--- config.mk ---
export PLATFORM = asap7
export DESIGN_NAME = hex_frame_sender_flat
export DESIGN_NICKNAME = d
export VERILOG_FILES = /design/src/rtl/hex_frame_sender_pkg.sv /design/src/rtl/hex_frame_sender_if.sv /design/src/rtl/hex_nibble_ascii.sv /design/src/rtl/hex_frame_sender.sv /design/src/flat_wrapper.sv
export SDC_FILE = /design/constraint.sdc
export NUM_CORES = 1
export LEC_CHECK = 0
export ABC_AREA = 0
export BUFFER_PORTS_ARGS = -buffer_cell BUFx2_ASAP7_75t_R
export CAP_MARGIN = 20
export CORE_ASPECT_RATIO = 1.2
export CORE_MARGIN = 1
export CORE_UTILIZATION = 32
export CORNER = BC
export CTS_CLUSTER_SIZE = 8
export DETAILED_ROUTE_END_ITERATION = 10
export GPL_ROUTABILITY_DRIVEN = 0
export SYNTH_ARGS = -nofsm -noshare
export SYNTH_HDL_FRONTEND = slang
export SYNTH_SLANG_ARGS = --single-unit
--- constraint.sdc ---
# times in ps, capacitances in fF
create_clock -name clk -period 580 [get_ports clk]
set_clock_uncertainty 5 [all_clocks]
set_input_delay 58 -clock clk [delete_from_list [all_inputs] [get_ports clk]]
set_output_delay 58 -clock clk [all_outputs]
set_load 3 [all_outputs]
--- src/rtl/hex_frame_sender_pkg.sv ---
// hex_frame_sender_pkg: ASCII constants and FSM state encoding shared by the frame sender
//   no ports; imported by hex_nibble_ascii and hex_frame_sender
package hex_frame_sender_pkg;
  localparam logic [7:0] ASCII_CR    = 8'h0D;
  localparam logic [7:0] ASCII_LF    = 8'h0A;
  localparam logic [7:0] ASCII_COMMA = 8'h2C;
  localparam logic [7:0] ASCII_ZERO  = 8'h30;
  localparam logic [7:0] ASCII_UA    = 8'h41;
  typedef enum logic [2:0] {ST_IDLE, ST_DIGIT, ST_SEP, ST_CR, ST_LF} state_t;
endpackage

--- src/rtl/hex_frame_sender_if.sv ---
// hex_frame_sender_if: valid/ready byte stream towards the UART transmitter
//   data  8-bit ASCII byte, valid  byte present, ready  sink accepts
//   master drives data/valid, slave drives ready
interface hex_frame_sender_if;
  logic [7:0] data;
  logic valid;
  logic ready;
  modport master (output data, valid, input ready);
  modport slave (input data, valid, output ready);
endinterface

--- src/rtl/hex_nibble_ascii.sv ---
// hex_nibble_ascii: combinational map of a 4-bit value to its upper-case ASCII hex digit
//   nibble  in  4-bit value
//   ascii   out 8'h30..8'h39 for 0..9, 8'h41..8'h46 for 10..15
module hex_nibble_ascii
  import hex_frame_sender_pkg::*;
(
  input  logic [3:0] nibble,
  output logic [7:0] ascii
);
  assign ascii = (nibble < 4'd10) ? ASCII_ZERO + {4'h0, nibble} : ASCII_UA + {4'h0, nibble} - 8'd10;
endmodule

--- src/rtl/hex_frame_sender.sv ---
// hex_frame_sender: serialises a snapshot of NUM_FIELDS fields as an ASCII hex text frame
//   clk    in   system clock, rising edge
//   rst_n  in   asynchronous active-low reset
//   start  in   frame request, sampled only while idle
//   data   in   fields, field 0 in the MS slice, captured on accepted start
//   busy   out  high from the cycle after an accepted start until done
//   done   out  one-cycle pulse after the final byte transfers
//   tx     master byte stream (data/valid out, ready in)
module hex_frame_sender
  import hex_frame_sender_pkg::*;
#(
  parameter int         NUM_FIELDS  = 2,
  parameter int         FIELD_WIDTH = 16,
  parameter logic [7:0] SEP_CHAR    = ASCII_COMMA,
  parameter bit         TERM_CR     = 1'b1
) (
  input  logic                              clk,
  input  logic                              rst_n,
  input  logic                              start,
  input  logic [NUM_FIELDS*FIELD_WIDTH-1:0] data,
  output logic                              busy,
  output logic                              done,
  hex_frame_sender_if.master                tx
);
  localparam int TOT    = NUM_FIELDS * FIELD_WIDTH;
  localparam int DIGITS = FIELD_WIDTH / 4;
  localparam int NW     = DIGITS > 1 ? $clog2(DIGITS) : 1;
  localparam int FW     = NUM_FIELDS > 1 ? $clog2(NUM_FIELDS) : 1;
  localparam logic [NW-1:0] NLAST = NW'(DIGITS - 1);
  localparam logic [FW-1:0] FLAST = FW'(NUM_FIELDS - 1);
  state_t state, state_n;
  logic [TOT-1:0] shadow, shadow_n, src;
  logic [NW-1:0] nib, nib_n;
  logic [FW-1:0] fld, fld_n;
  logic [3:0] nibble;
  logic [7:0] digit, data_n;
  logic valid_n, busy_n, done_n, xfer;
  assign xfer = tx.valid & tx.ready;
  // The digit is looked up for the position being presented next; on start
  // the shadow is not loaded yet, so the first digit comes straight from data.
  assign src = (state == ST_IDLE) ? data : shadow;
  assign nibble = 4'(src >> (TOT - 4 - int'(fld_n) * FIELD_WIDTH - int'(nib_n) * 4));
  hex_nibble_ascii u_nib (.nibble(nibble), .ascii(digit));
  always_comb begin
    state_n  = state;
    shadow_n = shadow;
    nib_n    = nib;
    fld_n    = fld;
    valid_n  = tx.valid;
    busy_n   = busy;
    done_n   = 1'b0;
    case (state)
      ST_IDLE: if (start) begin
        shadow_n = data;
        state_n  = ST_DIGIT;
        nib_n    = '0;
        fld_n    = '0;
        valid_n  = 1'b1;
        busy_n   = 1'b1;
      end
      ST_DIGIT: if (xfer) begin
        if (nib == NLAST) begin
          nib_n = '0;
          if (fld == FLAST) begin
            fld_n   = '0;
            state_n = TERM_CR ? ST_CR : ST_LF;
          end else state_n = ST_SEP;
        end else nib_n = nib + NW'(1);
      end
      ST_SEP: if (xfer) begin
        state_n = ST_DIGIT;
        fld_n   = fld + FW'(1);
      end
      ST_CR: if (xfer) state_n = ST_LF;
      ST_LF: if (xfer) begin
        state_n = ST_IDLE;
        valid_n = 1'b0;
        busy_n  = 1'b0;
        done_n  = 1'b1;
      end
      default: state_n = ST_IDLE;
    endcase
    // While stalled, state and indices are unchanged so the byte recomputes to itself.
    data_n = (state_n == ST_DIGIT) ? digit :
             (state_n == ST_SEP)   ? SEP_CHAR :
             (state_n == ST_CR)    ? ASCII_CR :
             (state_n == ST_LF)    ? ASCII_LF : tx.data;
  end
  always_ff @(posedge clk or negedge rst_n) begin
    if (!rst_n) begin
      state    <= ST_IDLE;
      shadow   <= '0;
      nib      <= '0;
      fld      <= '0;
      tx.data  <= 8'h00;
      tx.valid <= 1'b0;
      busy     <= 1'b0;
      done     <= 1'b0;
    end else begin
      state    <= state_n;
      shadow   <= shadow_n;
      nib      <= nib_n;
      fld      <= fld_n;
      tx.data  <= data_n;
      tx.valid <= valid_n;
      busy     <= busy_n;
      done     <= done_n;
    end
  end
endmodule

--- src/flat_wrapper.sv ---
// flat-port wrapper written by rule: the top's interface ports become plain ports
module hex_frame_sender_flat import hex_frame_sender_pkg::*;
#(
  parameter int         NUM_FIELDS  = 2,
  parameter int         FIELD_WIDTH = 16,
  parameter logic [7:0] SEP_CHAR    = ASCII_COMMA,
  parameter bit         TERM_CR     = 1'b1
)
  (clk, rst_n, start, data, busy, done, tx_data, tx_valid, tx_ready);
  hex_frame_sender_if tx_i ();
  input  logic clk;
  input  logic rst_n;
  input  logic start;
  input  logic [NUM_FIELDS*FIELD_WIDTH-1:0] data;
  output logic busy;
  output logic done;
  output wire logic [$bits(tx_i.data)-1:0] tx_data;
  output wire logic [$bits(tx_i.valid)-1:0] tx_valid;
  input wire logic [$bits(tx_i.ready)-1:0] tx_ready;
  assign tx_data = tx_i.data;
  assign tx_valid = tx_i.valid;
  assign tx_i.ready = tx_ready;
  hex_frame_sender #(.NUM_FIELDS(NUM_FIELDS), .FIELD_WIDTH(FIELD_WIDTH), .SEP_CHAR(SEP_CHAR), .TERM_CR(TERM_CR)) u_core (.clk(clk), .rst_n(rst_n), .start(start), .data(data), .busy(busy), .done(done), .tx(tx_i));
endmodule
==> metrics, run 1 <==
run status=finished, final reports clean; CP required=613 ps; drt via density=6.37; CTS clk-pin slew, worst paths=20 ps; Layout Area Growth over Synthesis=15.5%; Post-Route Setup TNS=0 ps; layout cell share with drive strength beyond 1=28.8%; Switching Share=41.5%; Finished Cell Area=51.3 um^2; critical path, cell by cell=AND3x2 > AND2x2 > NOR2x1 > AO21x1; Fmax=2570 MHz; largest net degree at the start of global routing=61; drc violations=0; hold endpoint=u_core.shadow[5]; CTS Buf Count=5; WS Path Type=flip-flop to flip-flop; dpl cells=496; Worst path depth=4; WL/cell=1.75 um; hold slack=21.4 ps; Reg2Reg Depth=4; Seq cells post-synth=47; Worst Max-Slew Pin Slew=225 ps; Die ar.=190 um^2; vias=3208; Ys Warns=1; static leakage=25.3 nW; MaxCap Viol Count=0; post-CTS setup buffers=0; row count=47; Hold Path Stages=2; dpl hpwl=629 um; I/O pins=47; DR pass1 iterations=4; 1st-iter DRT viols=63; Slowest-stage cell, CP=AND2x2; Worst path top cell family by delay=simple AND/OR/NAND/NOR gates; clock power share=8.1%; max-slew violation count=0; Final Hold Viols=0; Distinct cells, synth=32; Net Sw Power=0.000399 W; highest cell delay on the worst timing path=93 ps; Tmin final=389 ps; H-tree levels=2; Core Area=136 um^2; top cells by count, synth=DFFASRHQNx1, AO21x1, NOR2x1; Final nets=445; setup slack, reg-to-reg=191 ps; post_cts resized=0; Pwr per Cell Area=18800 mW/mm^2; WP buf/inv=0; Routed Antenna Nets=0; hold path start=data[5]; critical path data arrival time=422 ps; Starting Density=32.8%; Cell Count, Final, Fillers Out=504; crit end category=flip-flop; Startpoint Class=flip-flop; Congestion Overflow GR=0; first-pass GRT wire length=1440 um; vias in the first global route=2957; Comb pwr share=65.6%; R2R Path End=u_core.shadow[25]; IO Port Bufs=45; Area after DPL=50.4 um^2; Mapped Area=44.4 um^2; reg2reg start=u_core.state[0]; total clock sinks=47; Clock Tree Root=BUFx4; Synth Flop Type=DFFASRHQNx1; top cell type's share of synthesized area=40.1%; RSZ-0062 raised after global routing=false; gate count of the mapped netlist=336; CTS max path bufs=2; Die W=12.8 um; synth top area cells=DFFASRHQNx1, AO21x1, NOR2x1, NAND2x1, OA211x2; area leader, netlist=DFFASRHQNx1; Setup-failing EPs final=0; relative slew slack=29.7%; IR drop worst, VDD=6.12 mV; Reg power frac=26.3%; Hold Buf Count CTS=0; DIE HEIGHT=14.9 um; CP startpoint=u_core.state[0]; clock latency on the worst-skew pair=43 ps; most frequent cell after synthesis=DFFASRHQNx1; internal power=0.000563 W; register area share after synthesis=40.1%; async set-reset flop share out of synthesis=100%; wirelength, routed=883 um; Hold WC Path Type=input pin to flip-flop; gr usage total=5.68%; syn_area_per_cell=0.132 um^2; CTS tree=done; n_diodes=0; final clock period utilization by the worst path=67.0%; Crit Path Max Fanout=60
## worst register-to-register path, stage by stage, from the launching register on
cell         delay (ps)
DFFASRHQNx1          78
AND3x2               91
AND2x2              132
NOR2x1               57
AO21x1               21
## per-stage QoR
| stage | power (W) | worst slack [ps] | util [%] |
|---|---|---|---|
| floorplan | 0.000838 | 272 | - |
| global placement | 0.000880 | 213 | 37.1 |
| detailed placement | 0.000886 | 209 | 37.1 |
| CTS | 0.000965 | 207 | 37.8 |
| global route | 0.00100 | 183 | 37.8 |
| finish | 0.000962 | 191 | 37.8 |
## power by group through the flow
stage / sequential [W] / clock (W) / combinational, W
5_1_grt: 0.000256 / 0.0000832 / 0.000664
3_3_place_gp: 0.000256 / 0 / 0.000624
4_1_cts: 0.000253 / 0.0000797 / 0.000632
2_1_floorplan: 0.000247 / 0 / 0.000592
6_report: 0.000253 / 0.0000783 / 0.000631
3_5_place_dp: 0.000256 / 0 / 0.000630
## state kept, by name, summed over array words and instances (netlist names)
register	cells
u_core.nib	2
u_core.tx.valid	1
u_core.fld	1
u_core.done	1
u_core.shadow	32
u_core.state	3
u_core.tx.data	7
## worst max-delay path by stage
stage	end	slack (ps)
4_1_cts	u_core.tx.data[1]	207
3_5_place_dp	u_core.tx.data[1]	209
6_report	u_core.shadow[25]	191
2_1_floorplan	u_core.tx.data[1]	272
3_3_place_gp	u_core.tx.data[1]	213
5_1_grt	u_core.shadow[25]	183
## logic make-up (layout without fill, tap and decap cells)
family                 Yosys count  count (layout)  synth area share (%)
AO/OA/AOI/OAI                   99              99                  23.7
XOR/XNOR                         2               2                 0.722
buffers and inverters           48              76                  7.15
flip-flops                      47              47                  40.1
other                            2              48                 0.197
AND/OR/NAND/NOR                138             138                  28.1
## routing by layer
layer,wire length [um],global-route usage (%),vias up
M7,0,0,-
M6,0,0,0
M5,33,1.88,0
M4,64,1.71,33
M3,425,11.2,152
M2,360,13.0,1772
M1,-,-,1251
## cell type report
cell class,instances,area [um^2]
timing repair buffer,45,3.28
tap,94,2.74
multi-input combinational,239,23.4
inverter,23,1.06
clock buffer,8,0.933
tie,48,2.10
fill,726,84.4
sequential,47,17.8
## layout by cell type (no fill, tap or decap), types with 2 or more instances in the layout
cell,instances
OR2x2,5
BUFx2,46
OA21x2,11
AOI21x1,6
AND4x1,9
INVx2,4
INVx1,19
NOR2x1,44
OA211x2,24
BUFx8,2
OR4x1,13
AND3x2,2
AOI22x1,2
DFFASRHQNx1,47
AO21x1,45
AND3x1,6
BUFx4,5
XNOR2x2,2
TIEHIx1,47
AND2x2,12
NAND2x1,38
AOI211x1,4
OR3x1,7
(Power assumes the default switching activity.)
==> run 2: changes to the inputs <==
- clock period: 580 -> 370 ps (I/O delays scaled with it)
==> run 2 against run 1 <==
Worst hold slack got worse by 20 ps. Combinational power increased by 58%. Flip-flop and latch count unchanged. Clock power increased by 53%. Global-route usage increased by 0.20 points. Clock-buffer cell count unchanged. Largest power group unchanged.
==> metrics, run 2 (synthesis gave the netlist of run 1 again) <==
most common cell after layout, fill and taps aside=BUFx2; Routed Antenna Nets=0; drc violations=0; Tmin final=338 ps; RSZ-0062 raised after global routing=false; Clock Tree Root=BUFx4; I/O pins=47; run status=finished, final reports clean; Layout Area Growth over Synthesis=20.8%; final clock period utilization by the worst path=91.4%; layout cell share with drive strength beyond 1=33.6%; wirelength, routed=906 um; Setup-failing EPs final=0; highest cell delay on the worst timing path=63 ps; Final nets=475; row count=47; crit end category=flip-flop; Fmax=2960 MHz; CTS max path bufs=2; largest net degree at the start of global routing=48; relative slew slack=51.8%; vias=3302; commonest cells after routing, fill and taps aside=BUFx2, DFFASRHQNx1, TIEHIx1; critical path data arrival time=364 ps; Startpoint Class=flip-flop; dpl hpwl=662 um; clock latency on the worst-skew pair=45 ps; Crit Path Max Fanout=22; Critical Path Most Common Cell=OR4x1; DIE HEIGHT=14.9 um; Pwr per Cell Area=28200 mW/mm^2; Post-Route Setup TNS=0 ps; H-tree levels=2; WL/cell=1.70 um; Core Area=136 um^2; Net Sw Power=0.000631 W; CTS Buf Count=5; final-layout fill cell count=718; static leakage=27.1 nW; dpl ws=36.1 ps; 1st-iter DRT viols=67; Starting Density=32.8%; Final Hold Viols=0; MaxCap Viol Count=0; first-pass GRT wire length=1470 um; post_cts resized=0; WS Path Type=flip-flop to flip-flop; max-slew violation count=0; CTS tree=done; IR drop worst, VDD=8.36 mV; dpl cells=504; Reg power frac=25.9%; register bank with the most flops=u_core.shadow; Largest regs=u_core.shadow x32, u_core.tx.data x7, u_core.state x3; gr usage total=5.88%; Cell Count, Final, Fillers Out=534; Congestion Overflow GR=0; CP required=396 ps; drt via density=6.18; Die ar.=190 um^2; Slowest-stage cell, CP=DFFASRHQNx1; Worst Max-Slew Pin Slew=154 ps; DR pass1 iterations=3; vias in the first global route=3008; Comb pwr share=66.2%; critical path, cell by cell=NAND2x2 > OR4x1 > AO22x2 > BUFx3 > OA211x2 > OR4x1 > AND4x1 > AO21x2 > NAND2x1 > AND3x2; internal power=0.000882 W; CTS clk-pin slew, worst paths=20 ps; Hold WC Path Type=input pin to flip-flop; clock power share=7.9%; IO Port Bufs=45; final setup margin=31.7 ps; Switching Share=41.7%; total clock sinks=47; Die W=12.8 um; n_diodes=0; max FFs per register=32
## run 2: cell types whose count changed in the layout (fill, tap and decap cells not counted)
cell    previous run  this run
BUFx3              0         6
BUFx6f             0         2
BUFx2             46        69
BUFx12             0         1
BUFx8              2         0
## run 2: area by class of cell
type	count	area (um^2)	area share, %
multi-input cells	239	23.4	43.5
clock buffers	8	0.889	1.66
tie cells	48	2.10	3.91
repair buffers	75	5.70	10.6
well taps	94	2.74	5.11
flip-flops and latches	47	17.8	33.2
inverters	23	1.06	1.98
## run 2: layer usage
metal / part of all wire (%) / vias to the layer above / wire length [um] / global-route usage (%)
M7: 0 / - / 0 / 0
M6: 0 / 0 / 0 / 0
M5: 3.1 / 0 / 28 / 1.98
M4: 7.7 / 26 / 70 / 1.94
M3: 49 / 147 / 442 / 11.3
M2: 40 / 1818 / 364 / 13.6
M1: - / 1311 / - / -
## run 2: worst max-delay path: cells and delay by family (launching register included)
| family | cells | cell delay, ps |
|---|---|---|
| AO/OA/AOI/OAI | 3 | 91 |
| flip-flops | 1 | 63 |
| buffers and inverters | 1 | 31 |
| AND/OR/NAND/NOR | 6 | 129 |
## run 2: power groups by stage
stage	clock network [W]	logic, W	registers, W
after floorplan	0	0.000927	0.000387
after global placement	0	0.000992	0.000397
after detailed placement	0	0.000996	0.000397
after CTS	0.000123	0.00100	0.000392
after global routing	0.000129	0.00105	0.000397
final	0.000120	0.00100	0.000392
## run 2: metrics by stage
stage | hold WS [ps] | utilization [%] | area (um^2) | power, W
finish | 1.72 | 39.6 | 53.7 | 0.00151
global route | 0.200 | 39.6 | 53.7 | 0.00158
CTS | 0.0119 | 38.8 | 52.7 | 0.00152
detailed placement | 44.0 | 37.7 | 51.2 | 0.00139
global placement | 43.9 | 37.7 | 51.2 | 0.00139
floorplan | 15.1 | - | 46.5 | 0.00131
## run 2: timing repair
item | in CTS | in global routing
setup buffers | 0 | 0
hold buffers | 8 | 14
hold endpoints to repair | 8 | 14
setup endpoints to repair | 0 | 0
## run 2: final timing paths
| path | slack, ps | startpoint | end | cells after the start |
|---|---|---|---|---|
| max | 32 | u_core.state[1] | u_core.tx.data[1] | 10 |
| min | 2 | data[22] | u_core.shadow[22] | 2 |
| max reg2reg | 32 | u_core.state[1] | u_core.tx.data[1] | 10 |
| min reg2reg | 44 | u_core.shadow[1] | u_core.shadow[1] | 2 |
| max in group asynchronous | 315 | rst_n | u_core.shadow[31] | 1 |
| min in group asynchronous | 18 | rst_n | u_core.tx.valid | 1 |
==> run 3: changes to the inputs <==
- ABC_AREA: 0 -> 1
==> run 3 against run 2 <==
Global-route usage is 0.18 points higher. Register-to-register slack better by 6 ps. Non-clock buffer count is 3 lower. Synthesized cell count is 31% higher. Worst hold slack better by 1.5 ps. Wire length is 17% higher. Die area is 17% higher. Sequential share of layout area is 4.8 points lower. Final area is 17% higher. Clock power is 4% higher. Synthesized area is 21% higher.
==> metrics, run 3 <==
run status=finished, final reports clean; Die ar.=223 um^2; Seq cells post-synth=47; I/O pins=47; internal power=0.000776 W; n_diodes=0; register bank with the most flops=u_core.shadow; Die W=13.8 um; WS Path Type=flip-flop to flip-flop; clock latency on the worst-skew pair=44 ps; Mapped Area=53.6 um^2; area leader, netlist=DFFASRHQNx1; Hold WC Path Type=input pin to flip-flop; layout cell share with drive strength beyond 1=19.9%; Net Sw Power=0.000809 W; largest net degree at the start of global routing=48; Cell Count, Final, Fillers Out=642; gr usage total=6.06%; Worst Max-Slew Pin Slew=161 ps; top cell type's share of synthesized area=33.3%; WL/cell=1.65 um; wirelength, routed=1060 um; top cells by count, synth=NAND2x1, OAI21x1, NOR2x1; Distinct cells, synth=25; Area after DPL=60.4 um^2; CTS clk-pin slew, worst paths=20 ps; IR drop worst, VDD=4.64 mV; clock power share=7.9%; Comb pwr share=67.3%; drc violations=0; Tmin final=332 ps; Congestion Overflow GR=0; Switching Share=51.0%; CP required=398 ps; post-CTS setup buffers=0; row count=52; Fmax=3010 MHz; dpl hpwl=810 um; Layout Area Growth over Synthesis=17.0%; Core Area=165 um^2; most common cell after layout, fill and taps aside=NAND2x1; Crit Path Max Fanout=24; MaxCap Viol Count=0; Hold Path Stages=2; vias=3848; CTS Buf Count=5; syn_area_per_cell=0.122 um^2; Largest regs=u_core.shadow x32, u_core.tx.data x7, u_core.state x3; first-pass GRT wire length=1760 um; relative slew slack=49.7%; DR pass1 iterations=3; Pwr per Cell Area=25300 mW/mm^2; Synth Flop Type=DFFASRHQNx1; synth top area cells=DFFASRHQNx1, OAI21x1, NAND2x1, NOR2x1, AOI21x1; Finished Cell Area=62.7 um^2; final clock period utilization by the worst path=89.8%; total clock sinks=47; IO Port Bufs=45; static leakage=29.9 nW; Reg power frac=24.8%; Routed Antenna Nets=0; Reg2Reg Depth=13; Ys Warns=1; commonest cells after routing, fill and taps aside=NAND2x1, OAI21x1, BUFx2; dpl cells=616; RSZ-0062 raised after global routing=false; CTS tree=done; Clock Tree Root=BUFx4; crit end category=flip-flop; final-layout fill cell count=867; critical path data arrival time=360 ps; Starting Density=32.4%; Final nets=574; CTS max path bufs=2; 1st-iter DRT viols=37; gate count of the mapped netlist=440; H-tree levels=2; register area share after synthesis=33.3%; Setup-failing EPs final=0; Post-Route Setup TNS=0 ps; drt via density=5.99; DIE HEIGHT=16.2 um; async set-reset flop share out of synthesis=100%; vias in the first global route=3714; Startpoint Class=flip-flop; max FFs per register=32; post_cts resized=0; max-slew violation count=0; Final Hold Viols=0; most frequent cell after synthesis=NAND2x1
-- run 3: cell count changes in the layout (fill, tap and decap cells not counted), moves of 6 or more --
cell	change
NOR2x1	+15
OAI21x1	+63
INVx1	+33
NAND2x1	+38
AND4x1	-9
OR4x1	-13
AO21x1	-9
OA211x2	-24
OR3x1	-6
AND2x2	-7
AOI21x1	+31
-- run 3: cell families after synthesis --
group,count (synthesis),synth area share (%)
AND/OR/NAND/NOR,157,26.7
buffers and inverters,82,8.98
flip-flops,47,33.3
AO/OA/AOI/OAI,152,30.9
other,2,0.163
-- run 3: layout make-up --
| type | instances | area, um^2 | area share (%) |
|---|---|---|---|
| multi-input cells | 309 | 30.9 | 49.3 |
| flip-flops and latches | 47 | 17.8 | 28.4 |
| repair buffers | 72 | 5.42 | 8.66 |
| well taps | 104 | 3.03 | 4.84 |
| inverters | 55 | 2.51 | 4.00 |
| tie cells | 48 | 2.10 | 3.35 |
| clock buffers | 7 | 0.919 | 1.47 |
-- run 3: what timing repair did --
action	CTS	global route
endpoints found under the setup margin	0	0
hold buffers	10	9
hold endpoints to repair	10	9
-- run 3: path summary, 6_finish.rpt --
kind	start	slack, ps	endpoint
max in group asynchronous	rst_n	312	u_core.shadow[14]
setup reg to reg	u_core.state[0]	38	u_core.tx.data[0]
min in group asynchronous	rst_n	17	u_core.done
hold reg to reg	u_core.tx.data[3]	35	u_core.tx.data[3]
setup / recovery	u_core.state[0]	38	u_core.tx.data[0]
hold / removal	data[4]	3	u_core.shadow[4]
-- run 3: critical path: stages (launching register included) --
cell and delay (ps):
DFFASRHQNx1 70, INVx4 33, NOR2x1 14, OAI21x1 25
OAI21x1 13, BUFx3 35, NAND2x1 19, AOI21x1 11
OAI21x1 14, NAND2x1 16, OAI21x1 21, AND2x2 19
OAI21x1 8, NAND2x1 8
-- run 3: per-stage QoR --
| step | hold slack (ps) | worst slack [ps] | util (%) | power [W] |
|---|---|---|---|---|
| after floorplan | 15.1 | 92.6 | - | 0.00137 |
| final | 3.27 | 37.7 | 37.9 | 0.00159 |
| after global placement | 35.1 | 50.9 | 36.4 | 0.00146 |
| after CTS | 0.0408 | 41.3 | 37.5 | 0.00159 |
| after global routing | 0.0116 | 26.9 | 37.9 | 0.00166 |
| after detailed placement | 34.7 | 43.5 | 36.5 | 0.00146 |
-- run 3: power groups by stage --
stage | sequential (W) | combinational [W] | clock (W)
3_3_place_gp | 0.000399 | 0.00106 | 0
5_1_grt | 0.000399 | 0.00112 | 0.000134
2_1_floorplan | 0.000379 | 0.000989 | 0
4_1_cts | 0.000394 | 0.00107 | 0.000128
3_5_place_dp | 0.000399 | 0.00106 | 0
6_report | 0.000393 | 0.00107 | 0.000125
-- run 3: layer usage --
layer / up-vias / wire length (um) / GRT usage [%]
M1: 1546 / - / -
M2: 2150 / 435 / 13.8
M3: 123 / 527 / 11.9
M4: 29 / 61 / 1.93
M5: 0 / 38 / 2.02
M6: 0 / 0 / 0
M7: - / 0 / 0
